==> src/rtl/div_seq_ctrl_if.sv <==
// Issue/result bundle between the divide issuer and div_seq_ctrl.
// The master drives operands and start; the slave returns status and results.
interface div_seq_ctrl_if #(
    parameter int unsigned WIDTH = 8
);
    logic             start;
    logic [WIDTH-1:0] dividend;
    logic [WIDTH-1:0] divisor;
    logic             busy;
    logic             done;
    logic [WIDTH-1:0] quotient;
    logic [WIDTH-1:0] remainder;
    logic             div_by_zero;

    modport master (
        output start, dividend, divisor,
        input  busy, done, quotient, remainder, div_by_zero
    );

    modport slave (
        input  start, dividend, divisor,
        output busy, done, quotient, remainder, div_by_zero
    );
endinterface

==> src/rtl/div_seq_ctrl.sv <==
// Sequential restoring divider: one (WIDTH+1)-cell ripple-borrow row reused over WIDTH cycles.
// Optional macro DIVCTL_SIGNED_EN selects two's-complement operands (magnitude divide plus sign fix-up).
module div_seq_ctrl #(
    parameter int unsigned WIDTH = 8
) (
    input  logic          clk,
    input  logic          rst,
    div_seq_ctrl_if.slave bus
);
    localparam int unsigned CW = $clog2(WIDTH);

    typedef enum logic [1:0] {
        S_IDLE = 2'd0,
        S_RUN  = 2'd1,
        S_DONE = 2'd2
    } state_e;

    state_e           state_q, state_d;
    logic [WIDTH-1:0] d_q, d_d;
    logic [WIDTH-1:0] q_q, q_d;
    logic [WIDTH:0]   r_q, r_d;
    logic [CW-1:0]    cnt_q, cnt_d;
    logic [WIDTH-1:0] quo_q, quo_d;
    logic [WIDTH-1:0] rem_q, rem_d;
    logic             dbz_q, dbz_d;
    logic             busy_q, busy_d;
    logic             done_q, done_d;
`ifdef DIVCTL_SIGNED_EN
    logic             sq_q, sq_d;
    logic             sr_q, sr_d;
`endif

    logic [WIDTH:0]   row_trial;
    logic [WIDTH:0]   row_sub;
    logic [WIDTH:0]   row_diff;
    logic             row_borrow;
    logic             row_ctrl;
    logic [WIDTH:0]   r_new;
    logic [WIDTH-1:0] q_new;
    logic [WIDTH-1:0] dvd_mag;
    logic [WIDTH-1:0] dvs_mag;
    logic [WIDTH-1:0] quo_fin;
    logic [WIDTH-1:0] rem_fin;

    assign row_trial = {r_q[WIDTH-1:0], q_q[WIDTH-1]};
    assign row_sub   = {1'b0, d_q};

    // Ripple-borrow full-subtractor row; final borrow selects restore vs. difference.
    always_comb begin : ripple_row
        logic bw;
        bw       = 1'b0;
        row_diff = '0;
        for (int unsigned i = 0; i <= WIDTH; i++) begin
            row_diff[i] = row_trial[i] ^ row_sub[i] ^ bw;
            bw = (~row_trial[i] & row_sub[i]) | (~(row_trial[i] ^ row_sub[i]) & bw);
        end
        row_borrow = bw;
    end

    assign row_ctrl = ~row_borrow;
    assign r_new    = row_ctrl ? row_diff : row_trial;
    assign q_new    = {q_q[WIDTH-2:0], row_ctrl};

`ifdef DIVCTL_SIGNED_EN
    assign dvd_mag = bus.dividend[WIDTH-1] ? WIDTH'(~bus.dividend + 1'b1) : bus.dividend;
    assign dvs_mag = bus.divisor[WIDTH-1]  ? WIDTH'(~bus.divisor + 1'b1)  : bus.divisor;
    assign quo_fin = sq_q ? WIDTH'(~q_new + 1'b1) : q_new;
    assign rem_fin = sr_q ? WIDTH'(~r_new[WIDTH-1:0] + 1'b1) : r_new[WIDTH-1:0];
`else
    assign dvd_mag = bus.dividend;
    assign dvs_mag = bus.divisor;
    assign quo_fin = q_new;
    assign rem_fin = r_new[WIDTH-1:0];
`endif

    // Next-state and datapath register updates.
    always_comb begin
        state_d = state_q;
        d_d     = d_q;
        q_d     = q_q;
        r_d     = r_q;
        cnt_d   = cnt_q;
        quo_d   = quo_q;
        rem_d   = rem_q;
        dbz_d   = dbz_q;
`ifdef DIVCTL_SIGNED_EN
        sq_d    = sq_q;
        sr_d    = sr_q;
`endif
        unique case (state_q)
            S_IDLE, S_DONE: begin
                if (state_q == S_DONE) begin
                    state_d = S_IDLE;
                end
                if (bus.start) begin
                    if (bus.divisor == '0) begin
                        state_d = S_DONE;
                        quo_d   = '1;
                        rem_d   = bus.dividend;
                        dbz_d   = 1'b1;
                    end else begin
                        state_d = S_RUN;
                        d_d     = dvs_mag;
                        q_d     = dvd_mag;
                        r_d     = '0;
                        cnt_d   = CW'(WIDTH - 1);
`ifdef DIVCTL_SIGNED_EN
                        sq_d    = bus.dividend[WIDTH-1] ^ bus.divisor[WIDTH-1];
                        sr_d    = bus.dividend[WIDTH-1];
`endif
                    end
                end
            end
            S_RUN: begin
                r_d   = r_new;
                q_d   = q_new;
                cnt_d = cnt_q - CW'(1);
                if (cnt_q == '0) begin
                    state_d = S_DONE;
                    quo_d   = quo_fin;
                    rem_d   = rem_fin;
                    dbz_d   = 1'b0;
                end
            end
            default: state_d = S_IDLE;
        endcase
        busy_d = (state_d == S_RUN);
        done_d = (state_d == S_DONE);
    end

    always_ff @(posedge clk) begin
        if (rst) begin
            state_q <= S_IDLE;
            d_q     <= '0;
            q_q     <= '0;
            r_q     <= '0;
            cnt_q   <= '0;
            quo_q   <= '0;
            rem_q   <= '0;
            dbz_q   <= 1'b0;
            busy_q  <= 1'b0;
            done_q  <= 1'b0;
`ifdef DIVCTL_SIGNED_EN
            sq_q    <= 1'b0;
            sr_q    <= 1'b0;
`endif
        end else begin
            state_q <= state_d;
            d_q     <= d_d;
            q_q     <= q_d;
            r_q     <= r_d;
            cnt_q   <= cnt_d;
            quo_q   <= quo_d;
            rem_q   <= rem_d;
            dbz_q   <= dbz_d;
            busy_q  <= busy_d;
            done_q  <= done_d;
`ifdef DIVCTL_SIGNED_EN
            sq_q    <= sq_d;
            sr_q    <= sr_d;
`endif
        end
    end

    assign bus.busy        = busy_q;
    assign bus.done        = done_q;
    assign bus.quotient    = quo_q;
    assign bus.remainder   = rem_q;
    assign bus.div_by_zero = dbz_q;
endmodule
==> src/flat_wrapper.sv <==
// flat-port wrapper written by rule: the top's interface ports become plain ports
module div_seq_ctrl_flat 
#(
    parameter int unsigned WIDTH = 8
)
  (clk, rst, bus_start, bus_dividend, bus_divisor, bus_busy, bus_done, bus_quotient, bus_remainder, bus_div_by_zero);
  div_seq_ctrl_if #(.WIDTH(WIDTH)) bus_i ();
  input  logic clk;
  input  logic rst;
  input wire logic [$bits(bus_i.start)-1:0] bus_start;
  input wire logic [$bits(bus_i.dividend)-1:0] bus_dividend;
  input wire logic [$bits(bus_i.divisor)-1:0] bus_divisor;
  output wire logic [$bits(bus_i.busy)-1:0] bus_busy;
  output wire logic [$bits(bus_i.done)-1:0] bus_done;
  output wire logic [$bits(bus_i.quotient)-1:0] bus_quotient;
  output wire logic [$bits(bus_i.remainder)-1:0] bus_remainder;
  output wire logic [$bits(bus_i.div_by_zero)-1:0] bus_div_by_zero;
  assign bus_i.start = bus_start;
  assign bus_i.dividend = bus_dividend;
  assign bus_i.divisor = bus_divisor;
  assign bus_busy = bus_i.busy;
  assign bus_done = bus_i.done;
  assign bus_quotient = bus_i.quotient;
  assign bus_remainder = bus_i.remainder;
  assign bus_div_by_zero = bus_i.div_by_zero;
  div_seq_ctrl #(.WIDTH(WIDTH)) u_core (.clk(clk), .rst(rst), .bus(bus_i));
endmodule
==> config.mk <==
export PLATFORM = ihp-sg13g2
export DESIGN_NAME = div_seq_ctrl_flat
export DESIGN_NICKNAME = d
export VERILOG_FILES = /design/src/rtl/div_seq_ctrl_if.sv /design/src/rtl/div_seq_ctrl.sv /design/src/flat_wrapper.sv
export SDC_FILE = /design/constraint.sdc
export NUM_CORES = 1
export LEC_CHECK = 0
export BUFFER_PORTS_ARGS = -buffer_cell sg13g2_buf_4
export CELL_PAD_IN_SITES_DETAIL_PLACEMENT = 0
export CELL_PAD_IN_SITES_GLOBAL_PLACEMENT = 1
export CORE_MARGIN = 20
export CORE_UTILIZATION = 45
export CTS_BUF_LIST = sg13g2_buf_8 sg13g2_buf_16
export DETAILED_ROUTE_END_ITERATION = 12
export MAX_ROUTING_LAYER = Metal4
export PLACE_DENSITY_LB_ADDON = 0.1
export SYNTH_ARGS = -nofsm -noshare
export SYNTH_HDL_FRONTEND = slang
export SYNTH_SLANG_ARGS = --single-unit
export TNS_END_PERCENT = 10
==> constraint.sdc <==
create_clock -name clk -period 2 [get_ports clk]
set_clock_uncertainty 0.15 [all_clocks]
set_input_delay 0.3 -clock clk [delete_from_list [all_inputs] [get_ports clk]]
set_output_delay 0.3 -clock clk [all_outputs]
set_load 0.1 [all_outputs]
== Word level (Yosys, flattened, before mapping) ==
Index checks and enable logic that the tools add are counted.

* Input port bits: 19
* Output and inout bits: 19
* Word-level logic and storage cells: 110
* Register bits after elaboration: 48

* Multiplexer cells: 27
* Bitwise gates (word level): 56
* Reduce and logical (&&, ||, !) cells: 8
* Eq/ne operators: 8
* Add/subtract/negate cells: 1

{| class="wikitable"
|+ Operator list
! operator !! count
|-
| 8-bit 2-to-1 mux || 11
|-
| 8-bit case mux with 2 select lines || 4
|-
| 1-bit NOT || 18
|-
| 1-bit bitwise AND || 16
|-
| 1-bit bitwise XOR || 15
|-
| 8-bit logical NOT || 1
|-
| 2-bit 2-to-1 mux || 4
|-
| 1-bit bitwise OR || 7
|-
| 3-bit 2-to-1 mux || 2
|-
| 3-bit case mux with 2 select lines || 1
|-
| 3-bit AND reduction || 2
|-
| 2-bit by 1-bit equality test with 1-bit output (second input constant) || 2
|-
| 2-bit equality test (second input constant) || 2
|-
| 2-bit by 1-bit != test with 1-bit output (second input constant) || 2
|-
| 2-bit != test (second input constant) || 2
|-
| 2-bit case mux with 2 select lines || 1
|-
| 4-bit AND reduction || 1
|-
| 3-bit logical NOT || 1
|-
| 1-bit 2-to-1 mux || 3
|-
| 3-bit by 1-bit subtractor with 3-bit output (second input constant) || 1
|-
| 2-bit logical NOT || 1
|-
| 1-bit case mux with 2 select lines || 1
|-
| 2-bit nonzero test || 1
|-
| 2-bit OR reduction || 1
|}

== Logic depth before layout (Yosys ltp) ==
Gate-level depths: netlist of run 1.

* Depth after elaboration: 20
* Depth in mapped cells: 9
* Mapped depth without buffers: 8

== Worst setup path before layout of run 1 ==
No wires, ideal clock.

* Kind: register -> register
* Start point: reg, netlist name u_core.bus.busy
* End point: reg u_core.quo_q[1], in the netlist u_core.bus.quotient[1]
* Arrival: 1.370 ns
* Period minus slack after synthesis: 1.650 ns
* Setup time: 0.130 ns
* Setup slack: 0.350 ns
* Cell stages (with the launch flop): 9
* Cell sequence: dfrbpq_1 -> nor2b_1 -> buf_1 -> nand3_1 -> nand2_1 -> buf_1 -> buf_1 -> nor2_1 -> nor3_1

{| class="wikitable"
|+ RTL lines
! what !! line !! RTL
|-
| end signal, assigned || div_seq_ctrl.sv:153 || <nowiki>quo_q <= quo_d;</nowiki>
|-
| end, declared || div_seq_ctrl.sv:23 || <nowiki>logic [WIDTH-1:0] quo_q, quo_d;</nowiki>
|}

== Worst setup path in the final report of run 1 ==
* Start point: reg u_core.r_q[0]
* End point: reg u_core.r_q[2]

* Cells in the longest elaborated chain, start to end: 19

{| class="wikitable"
|+ RTL lines
! what !! line !! RTL
|-
| start, declared || div_seq_ctrl.sv:21 || <nowiki>logic [WIDTH:0] r_q, r_d;</nowiki>
|-
| start signal, assigned || div_seq_ctrl.sv:151 || <nowiki>r_q <= r_d;</nowiki>
|-
| 1-bit bitwise XOR || div_seq_ctrl.sv:55 || <nowiki>bw = (~row_trial[i] & row_sub[i]) | (~(row_trial[i] ^ row_sub[i]) & bw);</nowiki>
|-
| 1-bit NOT || div_seq_ctrl.sv:55 ||
|-
| 1-bit bitwise AND || div_seq_ctrl.sv:55 ||
|-
| 1-bit bitwise OR * || div_seq_ctrl.sv:55 ||
|-
| 1-bit bitwise AND || div_seq_ctrl.sv:55 ||
|-
| 1-bit bitwise OR || div_seq_ctrl.sv:55 ||
|-
| 1-bit bitwise AND || div_seq_ctrl.sv:55 ||
|-
| 1-bit bitwise OR || div_seq_ctrl.sv:55 ||
|-
| [3 not listed] || - ||
|-
| 1-bit bitwise OR || div_seq_ctrl.sv:55 ||
|-
| 1-bit bitwise AND || div_seq_ctrl.sv:55 ||
|-
| 1-bit bitwise OR || div_seq_ctrl.sv:55 ||
|-
| 1-bit bitwise AND || div_seq_ctrl.sv:55 ||
|-
| 1-bit bitwise OR || div_seq_ctrl.sv:55 ||
|-
| 1-bit bitwise AND || div_seq_ctrl.sv:55 ||
|-
| 8-bit 2-to-1 mux * || div_seq_ctrl.sv:61 || <nowiki>assign r_new = row_ctrl ? row_diff : row_trial;</nowiki>
|-
| 8-bit case mux with 2 select lines * || div_seq_ctrl.sv:90 || <nowiki>unique case (state_q)</nowiki>
|}

Every way passes the cells marked *; elsewhere a longest branch is shown, timed or not.
A chain may end at the register's enable or synchronous reset.

==> results of run 1 <==
-- sequential cells by signal (all words and copies together), names as in the netlist --
register,count
u_core.bus.busy,1
u_core.bus.remainder,8
u_core.r_q,8
u_core.state_q,1
u_core.q_q,8
u_core.cnt_q,3
u_core.bus.div_by_zero,1
u_core.d_q,8
u_core.bus.quotient,8
-- cell usage after synthesis (all sizes together) (2+ instances only) --
cell | number | area [sq um]
dfrbpq | 46 | 2250
nand2 | 36 | 261
o21ai | 34 | 308
nor2 | 30 | 218
a21oi | 27 | 245
buf | 16 | 140
nor3 | 15 | 136
nand3 | 13 | 118
nand2b | 11 | 99.8
a221oi | 9 | 131
nor2b | 9 | 85.3
inv | 8 | 43.5
xnor2 | 8 | 116
mux2 | 6 | 109
a21o | 5 | 63.5
and2 | 5 | 45.4
xor2 | 5 | 72.6
a22oi | 3 | 32.5
nor4 | 3 | 32.7
nand3b | 2 | 25.4
-- logic make-up (layout without fill, tap and decap cells) --
| group | after synthesis | in the layout | share of synthesized area [%] |
|---|---|---|---|
| AO/OA/AOI/OAI | 78 | 78 | 17.1 |
| multiplexers | 6 | 6 | 2.38 |
| XOR/XNOR | 13 | 13 | 4.13 |
| flip-flops | 46 | 46 | 49.3 |
| buffers and inverters | 24 | 80 | 4.01 |
| AND/OR/NAND/NOR | 126 | 126 | 22.9 |
| other | 1 | 46 | 0.159 |
-- report_power, final --
group          switching (mW)  internal, mW
clock                   0.234         0.334
sequential             0.0375          1.34
combinational           0.272         0.151
total                   0.544          1.82
-- stage by stage --
step	total power [mW]	area (sq um)	util (%)	setup slack, ns
2_1_floorplan	1.69	4890	-	0.350
3_3_place_gp	1.80	5460	57.6	0.222
5_1_grt	2.45	5690	60.0	0.0163
3_5_place_dp	1.81	5460	57.6	0.173
6_report	2.37	5690	60.0	0.136
4_1_cts	2.38	5690	60.0	0.166
-- critical path, cell delays in order, from the launching register on --
cell	delay (ns)
sg13g2_dfrbpq_1	0.22
sg13g2_nand2b_1	0.09
sg13g2_a221oi_1	0.26
sg13g2_o21ai_1	0.22
sg13g2_nand3_1	0.07
sg13g2_nand3_1	0.08
sg13g2_buf_1	0.15
sg13g2_a221oi_1	0.21
sg13g2_xnor2_1	0.18
sg13g2_a21oi_1	0.09
-- path summary, 6_finish.rpt --
path,start,end,slack (ns),depth (start not counted)
max,u_core.r_q[0]$_SDFFE_PP0P_,u_core.r_q[2]$_SDFFE_PP0P_,0.14,9
min,bus_divisor[0],u_core.d_q[0]$_SDFFE_PP0P_,0.15,3
max reg2reg,u_core.r_q[0]$_SDFFE_PP0P_,u_core.r_q[2]$_SDFFE_PP0P_,0.14,9
min reg2reg,u_core.bus.div_by_zero$_SDFFE_PP0P_,u_core.bus.div_by_zero$_SDFFE_PP0P_,0.16,2
-- metal layers --
| layer | wire length [microns] | part of all wire, % |
|---|---|---|
| Metal2 | 4830 | 54 |
| Metal5 | 0 | 0 |
| Metal4 | 81 | 0.91 |
| Metal3 | 3980 | 45 |
-- final cells by class --
cell class / count / area [sq um] / area share, %
Tie cell: 46 / 334 / 5.87
Timing Repair Buffer: 61 / 711 / 12.5
Sequential cell: 46 / 2250 / 39.6
Clock buffer: 9 / 212 / 3.73
Inverter: 8 / 43.5 / 0.766
Clock inverter: 2 / 10.9 / 0.191
Multi-Input combinational cell: 223 / 2120 / 37.3
-- cell usage in the layout, fill, tap and decap left out --
cell	netlist	layout
sg13g2_mux2_1	6	6
sg13g2_buf_4	1	37
sg13g2_tiehi	1	46
sg13g2_inv_1	8	10
sg13g2_o21ai_1	34	34
sg13g2_nor2b_2	1	1
sg13g2_nand2_1	36	36
sg13g2_xor2_1	5	5
sg13g2_dfrbpq_1	46	46
sg13g2_nand3b_1	2	2
sg13g2_xnor2_1	8	8
sg13g2_and3_1	1	1
sg13g2_nor2_1	30	30
sg13g2_buf_1	14	24
sg13g2_a221oi_1	9	9
sg13g2_a21o_1	5	5
sg13g2_nor2b_1	8	8
sg13g2_or2_2	1	1
sg13g2_and2_1	5	5
sg13g2_a22oi_1	3	3
sg13g2_nor3_1	15	15
sg13g2_nor4_1	3	3
sg13g2_buf_8	1	9
sg13g2_nand2b_1	11	11
sg13g2_a21oi_1	27	27
sg13g2_nand3_1	13	13
==> impl.org, run 1 <==
** STA
- For the final routed database, the setup TNS stands at 0 ns.
- Slew HR :: 88.6%
- Max Clock Freq :: 536 MHz
- Hold Fails Final Rpt :: 0
- Setup violations remaining at the end of the flow were counted as 0.
- Pins over their fanout limit :: 0
- The count of final max-slew check failures was 0.
- For the pin with the worst max-slew slack, the measured transition is 0.287 ns.
- Final critical-path share of the clock period :: 93.2%
- Setup repair after global routing left no endpoint under its margin.
- Hold_ws :: 0.151 ns
- Final period demand of the worst path :: about 1.9 ns

** GRT
- Metal4 global-route usage :: 0%
- Busiest metal layer after global routing :: Metal2
- For this run, global-route usage on Metal2 was measured as 15.9%.
- Maximum number of pins on one net before global-route repair :: 9
- Antenna violations before repair :: 0
- Global-route wire length before repair :: 14000 microns
- For this run, global-route usage on Metal3 was measured as approximately a tenth.
- Final global-route overflow total :: 0
- The via count of the first global-routing pass came to 2322.
- For this run, the total global-route usage over all layers was measured as between 8 and 9%.

** Clocking
- Worst-path clk slew :: about 0.030 ns
- TritonCTS built the clock tree.
- Total clock buffers created by CTS :: 9
- Number of levels the H-tree was split into :: 3
- For the worst-skew pair, the clock arrives at the later sink with an insertion delay of about 0.17 ns.
- The clock passes through at most 2 buffers.
- Clock sink total :: 46
- Post-CTS resize count :: 0
- Number of buffers inserted for hold repair after clock tree synthesis :: 0
- In this run the post-CTS setup repair buffer count came out at 0.
- Cell at the root of the clock tree :: sg13g2_buf_8

** Floorplan
- Tap cells :: 0
- The die covers between 15000 and 20000 sq um.
- The initialized floorplan defines 25 standard-cell rows.
- The core region is about 9500 sq um.
- The floorplan step set the die height to 141 microns.
- Horizontal die dimension :: 141 microns
- Initial Utilization :: 48.2%
- I/O Pins :: 38

** Route
- DRC marker count from the first detailed-route iteration :: 140
- Vias post-DR :: 2209
- After detailed routing, the number of remaining DRC violations is 0.
- Number of search-and-repair iterations in the first detailed-routing pass :: 4
- The detail route stage leaves a number of antenna-violating nets equal to 0.
- Dividing the detail-routed wire length by the instance count gives 22.5 microns.
- Detail-routed via count per cell :: 5.59
- Aggregate routed wire length :: 8890 microns

** Worst setup path
- Sort of element at the end of the critical path :: flop
- For the worst setup path, the data required time is 1.90 ns.
- By startpoint and endpoint, the worst setup path is classified as reg2reg.
- Max Fanout on Critical Path :: 8
- STA classifies the critical path startpoint as a flop.
- Worst EP arrival :: roughly 1.8 ns

** Placed design
- Number of cells in the design after placement :: 384
- The congestion estimate from routability-driven global placement came to 0.596.
- Buffers placed on the I/O ports in this run total 37.
- The HPWL after detailed placement is 7130 microns.

** Synth
- Distinct cell type count after synthesis :: 26
- For this run, the register share of the synthesized area comes to around 49%.
- The synthesized design contains 46 register bits.
- The synthesized netlist occupies a cell area of 4570 sq um.
- For this run, the number of Yosys warnings is 1.
- Synthesis handed over a netlist of between 200 and 300 instances.
- In the synthesized netlist the dominant register cell turns out to be sg13g2_dfrbpq_1.
- After synthesis, the mean cell area works out to 15.5 sq um.

** Pwr
- In this run the power density over the cells is about 420 nW/um^2.
- Static Leak :: 262 nW
- IR analysis of the VDD net gives a maximum drop of 6.52 mV.

** Final layout
- Excluding fillers, the count of instances in the completed layout stands at ~400.
- Number of fill cells in the layout :: ~540
- Share of post-route cells with drive strength above 1 :: around 12%
- Area added between synthesis and finish :: 24.6%
- Final antenna diode count :: 0
- Final #Nets :: slightly above 400

** Flow run
- The tool flagged a number of max-cap violations equal to 0.

** Status
- The flow ran to the end, and the final reports show no timing, DRC or antenna violations.

** Hold path
- The worst hold path belongs to the class in2reg.
(Power assumes the default switching activity.)
==> run 2: changes to the inputs <==
--- a/config.mk
+++ b/config.mk
@@ -5,6 +5,7 @@
 export SDC_FILE = /design/constraint.sdc
 export NUM_CORES = 1
 export LEC_CHECK = 0
+export ABC_AREA = 1
 export BUFFER_PORTS_ARGS = -buffer_cell sg13g2_buf_4
 export CELL_PAD_IN_SITES_DETAIL_PLACEMENT = 0
 export CELL_PAD_IN_SITES_GLOBAL_PLACEMENT = 1
==> run 2 against run 1 <==
Against the previous run: first-iteration DRC count shrank 31%; count of clock-buffer cells in the layout is the same; sequential cell count is the same; sequential power is essentially flat; worst setup slack gained 0.029 ns; worst hold slack lost 0.031 ns; synthesized cell count shrank 3.1%; maximum frequency grew 1.6%; register-to-register slack gained 0.03 ns; clock power is essentially flat; die area shrank 3.3%.
==> impl.org, run 2 <==
** GRT
- The initial antenna violation count came to 0 (unchanged).
- Global-route wire length before repair :: 13100 microns (-6.8%)
- The via count of the first global-routing pass is 2184 (-5.9%).
- The largest net degree at the start of global routing is 9 (unchanged).
- The residual overflow from global routing was 0 (unchanged).
- Combined global-route utilization of all metal layers :: 8.37% (-0.50 points)

** Synth
- Top area cells in the synthesized netlist :: sg13g2_dfrbpq_1, sg13g2_o21ai_1, sg13g2_nand2_1
- The synthesized area per cell is 15.3 sq um (-1.6%).
- Syn. warnings :: 1 (unchanged)
- Share of the synthesized netlist area taken by xor and xnor gates :: 4.33% (+0.20 points)
- Post-synthesis share of cell area spent on and, or, nand and nor gates :: 21.4% (-1.4 points)
- Fraction of the yosys area taken by sequential cells :: 51.7% (+2.4 points)
- Post-synthesis cell area :: 4360 sq um (-4.6%)
- The biggest area contributor in the post-synthesis netlist is sg13g2_dfrbpq_1.
- In the synthesized netlist the dominant register cell turns out to be sg13g2_dfrbpq_1.
- Distinct cell type count after synthesis :: 26 (unchanged)
- By area, the combinational part of the netlist is dominated by simple AND/OR/NAND/NOR gates.
- The portion of synthesized cell area occupied by the leading cell type came to 51.7% (+2.4 points).
- Total of flip-flops plus latches after synthesis :: 46 (unchanged)
- Share of synthesized area spent on multiplexers :: 0% (-2.4 points)
- Gate count after technology mapping :: 285 (-3.1%)
- Top post-synthesis cells by count :: sg13g2_dfrbpq_1, sg13g2_o21ai_1, sg13g2_nand2_1
- The compound-gate portion of the synthesized area was 16.6% (-0.47 points).
- Yosys instantiated no cell more often than sg13g2_dfrbpq_1.

** Worst setup path
- On the critical path, the stage with the largest delay is an instance of sg13g2_dfrbpq_2.
- Sort of element at the end of the critical path :: flop
- Count of buffering cells on the critical path with inverters included :: 1 (unchanged)
- In this design, the critical path's most frequently occurring cell is sg13g2_nand2_2.
- The worst setup path is launched from a flop.
- Max Fanout on Critical Path :: 8 (unchanged)
- The worst path arrival time was 1.73 ns (-0.03 ns).
- Walking the worst path, the cells encountered are inv_4, nand2_2, o21ai_1, nand2_1, nand2_2, nand2_2, nand2_2, nand2_2, nand2_2, nand2_2, nand2_2, nand2_2, nand2_2, nand2_2, nand2_2, nand2_2, nor2_2, nand2_1, o21ai_1, nor2b_1, nor2_1.
- Family of cells with the greatest summed delay on the critical path :: simple AND/OR/NAND/NOR gates
- Largest stage delay on the critical path :: 0.19 ns (-0.07 ns)
- The worst setup path is of the reg2reg kind.
- The required time reported for the critical path endpoint came to 1.90 ns (about the same).

** STA
- The count of final max-slew check failures is 0 (unchanged).
- Hold Fails Final Rpt :: 0 (unchanged)
- Hold_ws :: 0.121 ns (-0.0307 ns)
- Least-Margin Pin Slew :: 0.303 ns (+0.0164 ns)
- The total negative setup slack was 0 ns (unchanged).
- The max-fanout violation count is 0 (unchanged).
- The final critical-path setup slack is 0.165 ns (+0.0290 ns).
- The maximum clock frequency is 545 MHz (+1.6%).
- The post-route minimum period is 1.84 ns (-0.0290 ns).
- The number of failing setup endpoints in the final timing report came to 0 (unchanged).
- Final critical-path share of the clock period :: 91.8% (-1.4 points)
- Slew HR :: 87.9% (-0.65 points)

** Clocking
- The maximum number of buffers from clock root to sink was 2 (unchanged).
- Worst skew pair latency :: 0.17 ns (about the same)
- The number of hold-repair buffers added at the cts stage was 0 (unchanged).
- TritonCTS clock tree :: built
- Total clock buffers created by CTS :: 9 (unchanged)
- The root buffer cell chosen for the clock tree is sg13g2_buf_8.
- The clock-pin slew on the worst setup and hold paths came to 0.03 ns (about the same).
- Number of levels the H-tree was split into :: 3 (unchanged)
- Clock sink total :: 46 (unchanged)

** Final layout
- Final std cells w/o fill :: 390 (-1.3%)
- The area growth from synthesis to layout is 26.4%.
- Core occupancy in the finished layout :: 59.5% (-0.45 points)
- In the layout the commonest cells are sg13g2_tiehi, sg13g2_dfrbpq_1, sg13g2_o21ai_1.
- The final net count was 409 (-1.2%).
- The fraction of layout cells with a size suffix above 1 came to 17.7% (+5.5 points).
- Most common cell after layout, fill and taps aside :: sg13g2_tiehi
- The antenna diode instance count was 0 (unchanged).

** Route
- The Metal2 wire length came to 4490 microns (-7.2%).
- The Metal4 wire length came to 89 microns (+9.9%).
- Number of search-and-repair iterations in the first detailed-routing pass :: 4 (unchanged)
- The via density per instance came to 5.07 (-9.3%).
- Vias post-DR :: 1979 (-10%)
- The total Metal3 wirelength after detailed routing was 3390 microns (-15%).
- The DRC violations left is 0 (unchanged).
- The post-detailed-routing wire length is 7970 microns (-10%).
- The first-iteration detailed-routing DRC count came to 97 (-31%).
- Top sig layer :: Metal4
- The final routed wire length divided by cell count is 20.4 microns (-9.2%).
- The number of antenna-violating nets in the routed design came to 0 (unchanged).

** Floorplan
- Number of standard-cell rows in the floorplan :: 25 (unchanged)
- Tap cells :: 0 (unchanged)
- DIE AREA :: 19200 sq um (-3.3%)
- Horizontal die dimension :: 138 microns (-1.7%)
- Floorplan core area :: 9250 sq um (-2.4%)
- Initial Utilization :: 47.1% (-1.1 points)
- Die height :: 138 microns (-1.7%)
- I/O Pins :: 38 (unchanged)

** Pwr
- Power density normalized to cell area :: 432 nW/um^2 (+3.8%)
- The reported leakage power is 261 nW (-0.36%).
- Maximum ir drop on the vdd rail :: 3.94 mV (-40%)

** Status
- The flow ran to the end, and the final reports show no timing, DRC or antenna violations.

** Placed design
- Final RePlAce weighted congestion :: 0.606 (+1.6%)
- The total of buffers placed on input and output ports came to 37 (unchanged).
- The worst slack at placement came to 0.0801 ns (-0.0931 ns).
- The half-perimeter wire length after placement came to 6480 microns (-9.1%).
- Number of cells in the design after placement :: 374 (-2.6%)

** Flow run
- The number of violations of the max-capacitance limit is 0 (unchanged).

** Hold path
- Type of the most critical hold path :: in2reg
==> run 2: cell types whose count changed in the layout (fill, tap and decap cells not counted), sizes merged, moves of 6 or more <==
cell	previous run	this run
a221oi	9	1
inv	10	28
mux2	6	0
nand2	36	52
nand3	13	3
nor3	15	1
o21ai	34	41
==> run 2: cell type report <==
cell class	instances	area (sq um)
Clock buffer	9	212
Clock inverter	2	10.9
Fill cell	518	3740
Inverter	26	151
Multi-Input combinational cell	202	1850
Sequential cell	46	2260
Tie cell	46	334
Timing Repair Buffer	59	697
==> run 2: logic make-up (layout without fill, tap and decap cells) <==
group                     Yosys count  count (layout)
AOI/OAI and AO/OA                  77              77
xor gates and xnor gates           13              13
buffers and inverters              36              96
DFF                                46              46
other                               1              46
and+or+nand+nor                   112             112
==> run 2: final timing paths <==
check	from	to	slack (ns)	depth (start not counted)
max reg2reg	u_core.q_q[7]$_SDFFE_PP0P_	u_core.r_q[4]$_SDFFE_PP0P_	0.16	21
max	u_core.q_q[7]$_SDFFE_PP0P_	u_core.r_q[4]$_SDFFE_PP0P_	0.16	21
min	rst	u_core.d_q[3]$_SDFFE_PP0P_	0.12	2
min reg2reg	u_core.bus.quotient[0]$_SDFFE_PP0P_	u_core.bus.quotient[0]$_SDFFE_PP0P_	0.15	2
==> run 2: power by group <==
group / switching (mW) / internal, mW
Combinational: 0.282 / 0.147
Sequential: 0.0347 / 1.35
Clock: 0.234 / 0.334
Total: 0.551 / 1.83
==> run 2: timing repair <==
action | CTS | global route
gates resized for setup | 0 | 4
setup endpoints to repair | 0 | 14
setup buffers | 0 | 5
==> run 2: per-stage QoR <==
stage / power (mW) / cell area (sq um)
floorplan: 1.70 / 4680
global placement: 1.81 / 5240
detailed placement: 1.82 / 5240
CTS: 2.39 / 5470
global route: 2.47 / 5510
finish: 2.38 / 5510
==> run 2: routing by layer <==
| layer | up-vias | global-route usage (%) |
|---|---|---|
| Metal4 | 0 | 0 |
| Metal3 | 14 | 9.34 |
| Metal5 | - | - |
| Metal1 | 1126 | - |
| Metal2 | 839 | 15.5 |
